===== src/rtl/debounce_pkg.sv =====
`default_nettype none
// ============================================================================
// Module     : debounce_pkg
// Description: Shared types and constants for the push-button debouncer.
//              Key levels are active-low: a pressed key reads 0.
// Revision   : 1.0 - initial release
// ============================================================================
package debounce_pkg;

   // Debouncer FSM: two stable states and one filtering state for each direction
   typedef enum logic [1:0] {
      IDLE    = 2'd0,
      FILT_DN = 2'd1,
      DOWN    = 2'd2,
      FILT_UP = 2'd3
   } state_t;

   // Active-low key levels
   localparam logic KEY_PRESSED  = 1'b0;
   localparam logic KEY_RELEASED = 1'b1;

   // Number of clock cycles that make up a time window
   function automatic int cycles_for(input int window_ns, input int clk_ns);
      return window_ns / clk_ns;
   endfunction

endpackage : debounce_pkg
`default_nettype wire


===== src/rtl/sync_2ff.sv =====
`default_nettype none
// ============================================================================
// Module     : sync_2ff
// Description: Two-stage synchroniser for a single asynchronous bit. Both
//              stages come out of reset at RST_VAL so the downstream logic
//              sees a defined level from the first cycle after reset.
// Revision   : 1.0 - initial release
// ============================================================================
module sync_2ff
   import debounce_pkg::*;
#(
   parameter logic RST_VAL = KEY_RELEASED
) (
   input  logic clk,
   input  logic rst,
   input  logic i_d,
   output logic o_q
);

   logic r_meta;
   logic r_sync;

   // Shift the raw input through two flops; the first may go metastable
   always_ff @(posedge clk) begin
      if (rst) begin
         r_meta <= RST_VAL;
         r_sync <= RST_VAL;
      end else begin
         r_meta <= i_d;
         r_sync <= r_meta;
      end
   end

   assign o_q = r_sync;

endmodule : sync_2ff
`default_nettype wire


===== src/rtl/key_debounce.sv =====
`default_nettype none
// ============================================================================
// Module     : key_debounce
// Description: Debounces one active-low push-button. The raw key is
//              synchronised, then a new level is accepted only after it has
//              been sampled for DEB_CYCLES consecutive cycles. One-cycle
//              press/release strobes accompany each accepted change.
// Revision   : 1.0 - initial release
// ============================================================================
module key_debounce
   import debounce_pkg::*;
#(
   parameter int CLK_CYC = 10,
   parameter int DEB_NS  = 10_000_000
) (
   input  logic sysclk,
   input  logic sysrst,
   input  logic key_in,
   output logic key_out,
   output logic key_press,
   output logic key_release
);

   localparam int DEB_CYCLES = cycles_for(DEB_NS, CLK_CYC);
   localparam int CNT_W      = $clog2(DEB_CYCLES + 1);

   // Count value reached on the last sample of a full window
   localparam logic [CNT_W-1:0] CNT_LAST = CNT_W'(DEB_CYCLES - 1);
   localparam logic [CNT_W-1:0] CNT_ONE  = CNT_W'(1);
   localparam logic [CNT_W-1:0] CNT_ZERO = '0;

   logic             w_key_s;
   logic             w_cnt_done;

   state_t           r_state;
   state_t           w_state_nxt;
   logic [CNT_W-1:0] r_cnt;
   logic [CNT_W-1:0] w_cnt_nxt;

   logic             r_key_out;
   logic             w_key_out_nxt;
   logic             r_press;
   logic             w_press_nxt;
   logic             r_release;
   logic             w_release_nxt;

   // Bring the raw key into the sysclk domain; idles at the released level
   sync_2ff #(
      .RST_VAL (KEY_RELEASED)
   ) u_sync (
      .clk (sysclk),
      .rst (sysrst),
      .i_d (key_in),
      .o_q (w_key_s)
   );

   // The current sample completes a window when the count already holds
   // DEB_CYCLES-1 earlier samples at the new level
   assign w_cnt_done = (r_cnt == CNT_LAST);

   // State, window counter and registered outputs
   always_ff @(posedge sysclk) begin
      if (sysrst) begin
         r_state   <= IDLE;
         r_cnt     <= CNT_ZERO;
         r_key_out <= KEY_RELEASED;
         r_press   <= 1'b0;
         r_release <= 1'b0;
      end else begin
         r_state   <= w_state_nxt;
         r_cnt     <= w_cnt_nxt;
         r_key_out <= w_key_out_nxt;
         r_press   <= w_press_nxt;
         r_release <= w_release_nxt;
      end
   end

   // Next-state and window counter: any bounce drops back to the stable
   // state, so the window always restarts from the last transition
   always_comb begin
      w_state_nxt = r_state;
      w_cnt_nxt   = r_cnt;
      case (r_state)
         IDLE: begin
            if (w_key_s == KEY_PRESSED) begin
               w_state_nxt = FILT_DN;
               w_cnt_nxt   = CNT_ONE;
            end else begin
               w_cnt_nxt   = CNT_ZERO;
            end
         end
         FILT_DN: begin
            if (w_key_s == KEY_RELEASED) begin
               w_state_nxt = IDLE;
               w_cnt_nxt   = CNT_ZERO;
            end else if (w_cnt_done) begin
               w_state_nxt = DOWN;
               w_cnt_nxt   = CNT_ZERO;
            end else begin
               w_cnt_nxt   = r_cnt + CNT_ONE;
            end
         end
         DOWN: begin
            if (w_key_s == KEY_RELEASED) begin
               w_state_nxt = FILT_UP;
               w_cnt_nxt   = CNT_ONE;
            end else begin
               w_cnt_nxt   = CNT_ZERO;
            end
         end
         FILT_UP: begin
            if (w_key_s == KEY_PRESSED) begin
               w_state_nxt = DOWN;
               w_cnt_nxt   = CNT_ZERO;
            end else if (w_cnt_done) begin
               w_state_nxt = IDLE;
               w_cnt_nxt   = CNT_ZERO;
            end else begin
               w_cnt_nxt   = r_cnt + CNT_ONE;
            end
         end
         default: begin
            w_state_nxt = IDLE;
            w_cnt_nxt   = CNT_ZERO;
         end
      endcase
   end

   // Output decode: the debounced level and its strobe change together on
   // the edge that completes a window; strobes default low every cycle
   always_comb begin
      w_key_out_nxt = r_key_out;
      w_press_nxt   = 1'b0;
      w_release_nxt = 1'b0;
      case (r_state)
         FILT_DN: begin
            if ((w_key_s == KEY_PRESSED) && w_cnt_done) begin
               w_key_out_nxt = KEY_PRESSED;
               w_press_nxt   = 1'b1;
            end
         end
         FILT_UP: begin
            if ((w_key_s == KEY_RELEASED) && w_cnt_done) begin
               w_key_out_nxt = KEY_RELEASED;
               w_release_nxt = 1'b1;
            end
         end
         default: begin
            w_key_out_nxt = r_key_out;
         end
      endcase
   end

   assign key_out     = r_key_out;
   assign key_press   = r_press;
   assign key_release = r_release;

endmodule : key_debounce
`default_nettype wire


===== config.mk =====
export PLATFORM = asap7
export DESIGN_NAME = key_debounce
export DESIGN_NICKNAME = d
export VERILOG_FILES = /design/src/rtl/debounce_pkg.sv /design/src/rtl/sync_2ff.sv /design/src/rtl/key_debounce.sv
export SDC_FILE = /design/constraint.sdc
export NUM_CORES = 1
export LEC_CHECK = 0
export ABC_CLOCK_PERIOD_IN_PS = 330
export BUFFER_PORTS_ARGS = -buffer_cell BUFx4_ASAP7_75t_R
export CAP_MARGIN = 20
export CORE_AREA = 1 1 6.6 6.8
export CORNER = TC
export CTS_CLUSTER_DIAMETER = 15
export DETAILED_ROUTE_END_ITERATION = 6
export DIE_AREA = 0 0 7.6 7.8
export GPL_TIMING_DRIVEN = 0
export PLACE_DENSITY = 0.76
export SLEW_MARGIN = 5
export SYNTH_ARGS = -nofsm -noshare
export SYNTH_HDL_FRONTEND = slang
export SYNTH_HIERARCHICAL = 1
export SYNTH_MINIMUM_KEEP_SIZE = 0
export SYNTH_SLANG_ARGS = --single-unit
export TNS_END_PERCENT = 50

===== constraint.sdc =====
# times in ps, capacitances in fF
create_clock -name sysclk -period 330 [get_ports sysclk]
set_input_delay 33 -clock sysclk [delete_from_list [all_inputs] [get_ports sysclk]]
set_output_delay 33 -clock sysclk [all_outputs]
set_load 0.5 [all_outputs]

==> impl_results.md, run 1 <==
- Clock power share: 33.3%
- Cell Int Power: 0.122 mW
- Clock Root Buffer: BUFx2
- Crit path launch type: flop
- DRT iter0 DRCs: 24
- CTS buffer count: 3
- Initial Utilization: 55.0%
- Sequential share of power: 63.0%
- Critical Path RT: 384 ps
- Multi-input logic area: 8.51 um^2
- DIE HEIGHT: 7.80 um
- Setup crit end: r_cnt[8]$_SDFF_PP0_
- Post-synth top area cell: DFFHQNx1
- CTS Buffer Depth: 2
- Cells along the critical path: OR5x1 -> BUFx3 -> OR5x1 -> OR3x1 -> AND2x4 -> BUFx6f -> AND3x2
- Share of layout cells above drive strength 1: 31.2%
- Main flop type after synthesis: DFFHQNx1
- Setup tns final: 0 ps
- Final Skew: 5.29 ps
- Register area share after synthesis: 45.4%
- Status: finished clean
- Full die area: 59.3 um^2
- Syn nets: 130
- Largest cells by area after synthesis: DFFHQNx1 (45%), NAND2x1 (7.1%), AND3x2 (5.9%), OR4x1 (4.7%), AND3x1 (4.5%)
- Clock Sink Count: 27
- Filler cell count: 161
- Reg-to-reg slack, setup: 4 ps
- Hold Path Class: in -> reg
- DRC viols: 0
- Routed WL: 244 um
- Crit path DAT: 381 ps
- Reg clk slew, reported paths: 47 ps
- M3 GRT Util: 11.7%
- Post-synth top cells: DFFHQNx1 (27), INVx1 (15), NAND2x1 (14), AND3x2 (10)
- Max-Cap Viols: 0
- # setup viols final: 0
- Endpoints failing hold: 0
- Row count: 21
- Via count: 1,062
- Global-route wire length before repair: 440 um
- Leakage: 17.7 nW
- Clock latency on the worst-skew pair: 52 ps
- Minimum clock period after layout: 326 ps
- Area delta synth->final: 13.4%
- CP max stage delay: 72 ps
- Synth Warn #: 33
- HPWL after DPL: 181 um
- Synthesized area: 17.3 um^2
- # diodes: 0
- Cells on worst reg2reg path: 7
- Logic pwr share: 3.7%
- Net switching power: 0.0321 mW
- M2 Resource Use GR: 12.0%
- VDD IR max: 0.00434 V
- Register bit total from synthesis: 27
- Post-layout util: 62.3%
- Die W: 7.60 um
- Post-CTS sizing: 0
- Gr usage total: 5.59%
- CP most frequent cell: OR5x1
- Synth top area share: 45.4%
- Fin nets: 142
- Final period utilization: 98.9%
- WL/cell: 1.36 um
- Routed vias/inst: 5.90
- Largest net degree at the start of global routing: 16
- Cells after Synth: 127
- RR Endpoint: r_cnt[8]$_SDFF_PP0_
- Core ar.: 31.5 um^2
- Critical path origin: r_cnt[0]$_SDFF_PP0_
- CP Capture Type: flop
- ANT nets after route: 0
- Gr ovfl total: 0
- TritonCTS clock tree: done
- Pwr per Cell Area: 7850 mW/mm^2
- GP Congestion: 0.478
- Global route hottest layer: M2
- Fmax: 3060 MHz
- First-pass DRT Iterations: 3
- Max_slew headroom: 80.5%
- Reg2reg start: r_cnt[0]$_SDFF_PP0_
- Final slew viol count: 0
- Crit path max fanout: 10
- Htree depth: 1
- IO Count: 6
- Crit path kind: reg -> reg
- Vias in the first global route: 1,087
- Mean Syn Cell Area: 0.137 um^2
- FF+latch area: 7.87 um^2
- M4 Use GR: 1.31%
- Ys async rst share: 0%
- Sw Share: 20.8%
- Slowest cell on the critical path: DFFHQNx1
- Worst slew pin tran: 62.3 ps
- PortBufs: 5
- Top-count cell post-synth: DFFHQNx1
- Synth cell types: 25
-- cell type report --
class	instances	area share, %
buffer	2	1.19
clock buffer	4	2.15
inverter	16	3.64
multi-input combinational	82	43.3
sequential	27	40.1
tap	42	6.23
timing repair buffer	7	3.41
-- worst max-delay path: cells and delay by family, from the launching register on --
kind                   cells  cell delay [ps]
flip-flops                 1               72
AND/OR/NAND/NOR            5              203
buffers and inverters      2               48
-- sequential cells by signal (all words and copies together), names as in the netlist --
register	flops
u_sync/r_meta	1
key_out	1
key_release	1
r_cnt	20
r_state	2
u_sync/o_q	1
key_press	1
-- kinds of logic after synthesis --
| kind of cell | Yosys count | synth area share, % |
|---|---|---|
| compound gates | 9 | 6.48 |
| flops | 27 | 45.4 |
| xor+xnor | 4 | 3.70 |
| buf+inv | 18 | 5.47 |
| simple gates | 69 | 38.9 |
-- repair_timing --
item | CTS | global route
hold buffers | 1 | 0
setup endpoints to repair | 0 | 10
hold endpoints to repair | 2 | 0
setup buffers | 0 | 1
-- per-stage QoR --
stage	instance area, um^2	hold WS [ps]	power [mW]	setup WS [ps]	instances
2_1_floorplan	17.3	32.9	0.105	25.1	127
3_3_place_gp	19.1	49.8	0.107	10.5	174
3_5_place_dp	19.1	51.5	0.107	9.91	174
4_1_cts	19.6	5.94	0.154	2.59	179
5_1_grt	19.7	2.61	0.158	-0.102	180
6_report	19.7	5.74	0.154	3.55	180
-- power groups by stage --
stage	Sequential (mW)	Combinational, mW	Clock (mW)
after floorplan	0.102	0.00365	0
after global placement	0.102	0.00525	0
after detailed placement	0.102	0.00536	0
after CTS	0.0973	0.00558	0.0514
after global routing	0.0973	0.00601	0.0542
final	0.0972	0.00572	0.0514
-- worst min-delay path by stage --
stage               slack [ps]  depth (start not counted)                       end                startpoint
detailed placement          52                          1     u_sync/o_q$_SDFF_PP1_  u_sync/r_meta$_SDFF_PP1_
global placement            50                          1     u_sync/o_q$_SDFF_PP1_  u_sync/r_meta$_SDFF_PP1_
floorplan                   33                          2     u_sync/o_q$_SDFF_PP1_                    sysrst
CTS                          6                          2  u_sync/r_meta$_SDFF_PP1_                    key_in
global route                 3                          2  u_sync/r_meta$_SDFF_PP1_                    key_in
finish                       6                          2  u_sync/r_meta$_SDFF_PP1_                    key_in
-- cell usage in the layout, fill, tap and decap left out, types with 2 or more instances in the layout --
cell / instances
NAND2x1: 14
AND3x1: 9
OR2x2: 6
AND3x2: 10
BUFx4: 5
XOR2x2: 2
OA211x2: 2
XNOR2x2: 2
OAI21x1: 4
AND2x2: 2
OR5x1: 5
AND4x1: 2
BUFx3: 2
OR4x1: 8
OR3x1: 9
BUFx2: 4
DFFHQNx1: 27
INVx1: 15
-- layer usage --
layer  wire length [um]  part of all wire [%]
M7                    0                     0
M6                    0                     0
M5                    8                   3.3
M4                    7                   2.9
M3                  123                    50
M2                  105                    43
Power figures use the tool's default switching activity.
==> run 2: changes to the inputs <==
--- a/config.mk
+++ b/config.mk
@@ -5,16 +5,17 @@
 export SDC_FILE = /design/constraint.sdc
 export NUM_CORES = 1
 export LEC_CHECK = 0
+export ABC_AREA = 1
 export ABC_CLOCK_PERIOD_IN_PS = 330
 export BUFFER_PORTS_ARGS = -buffer_cell BUFx4_ASAP7_75t_R
 export CAP_MARGIN = 20
-export CORE_AREA = 1 1 6.6 6.8
+export CORE_AREA = 1 1 7.3 7.5
 export CORNER = TC
 export CTS_CLUSTER_DIAMETER = 15
 export DETAILED_ROUTE_END_ITERATION = 6
-export DIE_AREA = 0 0 7.6 7.8
+export DIE_AREA = 0 0 8.3 8.5
 export GPL_TIMING_DRIVEN = 0
-export PLACE_DENSITY = 0.76
+export PLACE_DENSITY = 0.78
 export SLEW_MARGIN = 5
 export SYNTH_ARGS = -nofsm -noshare
 export SYNTH_HDL_FRONTEND = slang
==> run 2 against run 1 <==
Against the previous run:
- maximum frequency rose by 21%
- via count rose by 15%
- total power grew 11%
- register-to-register slack improved by 57 ps
- critical path depth is 1 higher
- clock power up 37%
- core utilization increased by 3.6 points
- design area is 31% higher
- critical path type unchanged
==> impl_results.md, run 2 <==
- Main flop type after synthesis: DFFHQNx1
- WL/cell: 1.30 um (-3.9%)
- # setup viols final: 0 (unchanged)
- Routed vias/inst: 5.34 (-9.5%)
- RSZ-0062 raised after global routing: no
- Commonest cells after routing, fill and taps aside: NOR2x1 (33), DFFHQNx1 (27), INVx1 (19), NAND2x1 (19), NOR2x2 (12)
- Vias in the first global route: 1,266 (+16%)
- Ys async rst share: 0% (unchanged)
- Top flop regs: r_cnt (20), r_state (2)
- Final period utilization: 81.8% (-17 points)
- DRT iter0 DRCs: 18 (-25%)
- Via count: 1,217 (+15%)
- Largest Register: r_cnt
- Top-count cell post-synth: NOR2x1
- Crit path launch type: flop
- Crit path kind: reg -> reg
- TritonCTS clock tree: done
- VDD IR max: 0.00251 V (-42%)
- Max-Cap Viols: 0 (unchanged)
- Row count: 23 (+9.5%)
- CP Capture Type: flop
- Largest net degree at the start of global routing: 17 (+1)
- Area delta synth->final: 11.5%
- Crit path DAT: 311 ps (-70 ps)
- Status: finished clean
- First-pass DRT Iterations: 2 (-1)
- Routed WL: 297 um (+22%)
- Mean Syn Cell Area: 0.135 um^2 (-1.4%)
- Post-synth top area cell: DFFHQNx1
- Most common cell after layout, fill and taps aside: NOR2x1
- Synth cell types: 28 (+12%)
- Cells after Synth: 171 (+35%)
- Post-synth top cells: NOR2x1 (33), DFFHQNx1 (27), INVx1 (19), NAND2x1 (19), NOR2x2 (12)
- DRC viols: 0 (unchanged)
- CTS buffer count: 3 (unchanged)
- Initial Utilization: 59.1% (+4.2 points)
- Setup tns final: 0 ps (unchanged)
- Final Instance Area: 25.7 um^2 (+31%)
- Max_slew headroom: 83.1% (+2.6 points)
- Hold_sp: sysrst
- Clock latency on the worst-skew pair: 54 ps (+2 ps)
- CTS Buffer Depth: 2 (unchanged)
- # diodes: 0 (unchanged)
- Leakage: 22.0 nW (+24%)
- Max reg flops: 20 (unchanged)
- M4 WL: 10 um (+43%)
- Pwr per Cell Area: 6680 mW/mm^2 (-15%)
- Global-route wire length before repair: 517 um (+18%)
- Core ar.: 38.9 um^2 (+23%)
- Synth Warn #: 33 (unchanged)
- Wire length on M2: 115 um (+9.5%)
- DIE HEIGHT: 8.50 um (+9.0%)
- Crit path max fanout: 10 (unchanged)
- Post-layout util: 66.0% (+3.6 points)
- Minimum clock period after layout: 270 ps (-56.6 ps)
- IO Count: 6 (unchanged)
- Syn nets: 174 (+34%)
- Synth top area share: 34.2% (-11 points)
- Hold Path Stages: 3 (+1)
- Register area share after synthesis: 34.2% (-11 points)
- Worst slew pin tran: 54.0 ps (-8.32 ps)
- Synthesized area: 23.0 um^2 (+33%)
- Endpoints failing hold: 0 (unchanged)
- Register bit total from synthesis: 27 (unchanged)
- Final Hold Slack: 8.41 ps (+2.66 ps)
- Hold Path Class: in -> reg
- Reg clk slew, reported paths: 50 ps (+3 ps)
- Die W: 8.30 um (+9.2%)
- Fin nets: 186 (+31%)
- Share of layout cells above drive strength 1: 34.1% (+2.9 points)
- Final Skew: 6.57 ps (+1.29 ps)
- Gr ovfl total: 0 (unchanged)
- Critical path origin: r_cnt[15]$_SDFF_PP0_
- Fmax: 3710 MHz (+21%)
- Cells on worst reg2reg path: 8 (+1)
- Full die area: 70.6 um^2 (+19%)
- Final slew viol count: 0 (unchanged)
- GP Congestion: 0.485 (+1.6%)
- Largest cells by area after synthesis: DFFHQNx1 (34%), NOR2x1 (13%), NOR2x2 (7.6%), NAND2x1 (7.2%), NOR3x1 (5.6%)
- Clock Sink Count: 27 (unchanged)
- HPWL after DPL: 242 um (+34%)
- Post-CTS sizing: 0 (unchanged)
- Post-CTS Setup Inserts: 0 (unchanged)
- Critical Path RT: 371 ps (-13 ps)
- Htree depth: 1 (unchanged)
- Placed instance area: 24.9 um^2 (+30%)
- Gr usage total: 5.85% (+0.26 points)
- ANT nets after route: 0 (unchanged)
- M3 wire length: 161 um (+31%)
- Clock Root Buffer: BUFx2
- Reg2reg start: r_cnt[15]$_SDFF_PP0_
- PortBufs: 5 (unchanged)
## run 2: worst paths after layout
path	endpoint	slack, ps
min reg2reg	u_sync/o_q$_SDFF_PP1_	50
max reg2reg	r_cnt[4]$_SDFF_PP0_	60
min	key_release$_SDFF_PP0_	8
max	r_cnt[4]$_SDFF_PP0_	60
## run 2: cell type report
cell class              instances  area [um^2]
repair buffers                  7        0.656
flip-flops and latches         27         7.87
clock buffers                   4        0.656
inverters                      23         1.08
multi-input cells             119         13.7
plain buffers                   2        0.350
fillers                       208         13.2
well taps                      46         1.34
## run 2: timing repair
action                                 4_1_cts  5_1_grt
setup endpoints to repair                    0        0
endpoints found under the hold margin        2        0
hold buffers                                 2        0
## run 2: report_power, final
part	total [mW]	leakage [nW]	internal (mW)	switching, mW
combinational	0.00457	15.2	0.00205	0.00251
sequential	0.0966	5.90	0.0962	0.000379
clock	0.0702	0.921	0.0394	0.0308
## run 2: per-layer routing
metal / track usage [%] / vias to the layer above / part of all wire, %
M1: - / 541 / -
M2: 12.1 / 644 / 39
M3: 13.0 / 23 / 54
M4: 1.25 / 9 / 3.4
M5: 1.99 / 0 / 3.4
M6: 0 / 0 / 0
M7: 0 / - / 0
## run 2: logic make-up (layout without fill, tap and decap cells)
family,count (synthesis),count (layout),share of synthesized area (%)
compound gates,8,8,3.74
flops,27,27,34.2
simple gates,102,102,49.6
xor+xnor,9,9,6.27
buf+inv,25,36,6.21
## run 2: critical path, cell delays in order (launching register included)
cell and delay, ps:
DFFHQNx1 79, INVx1 20, NOR2x1 14, NAND2x1 20, NOR2x2 17, NAND3x2 27, NAND2x2 28, BUFx12f 31
NOR2x2 12
## run 2: through the flow
| step | total power [mW] | setup WS, ps | std cells |
|---|---|---|---|
| 2_1_floorplan | 0.104 | 87.2 | 171 |
| 3_3_place_gp | 0.105 | 68.8 | 222 |
| 3_5_place_dp | 0.105 | 68.1 | 222 |
| 4_1_cts | 0.172 | 62.3 | 228 |
| 5_1_grt | 0.174 | 45.6 | 228 |
| 6_report | 0.171 | 60.1 | 228 |
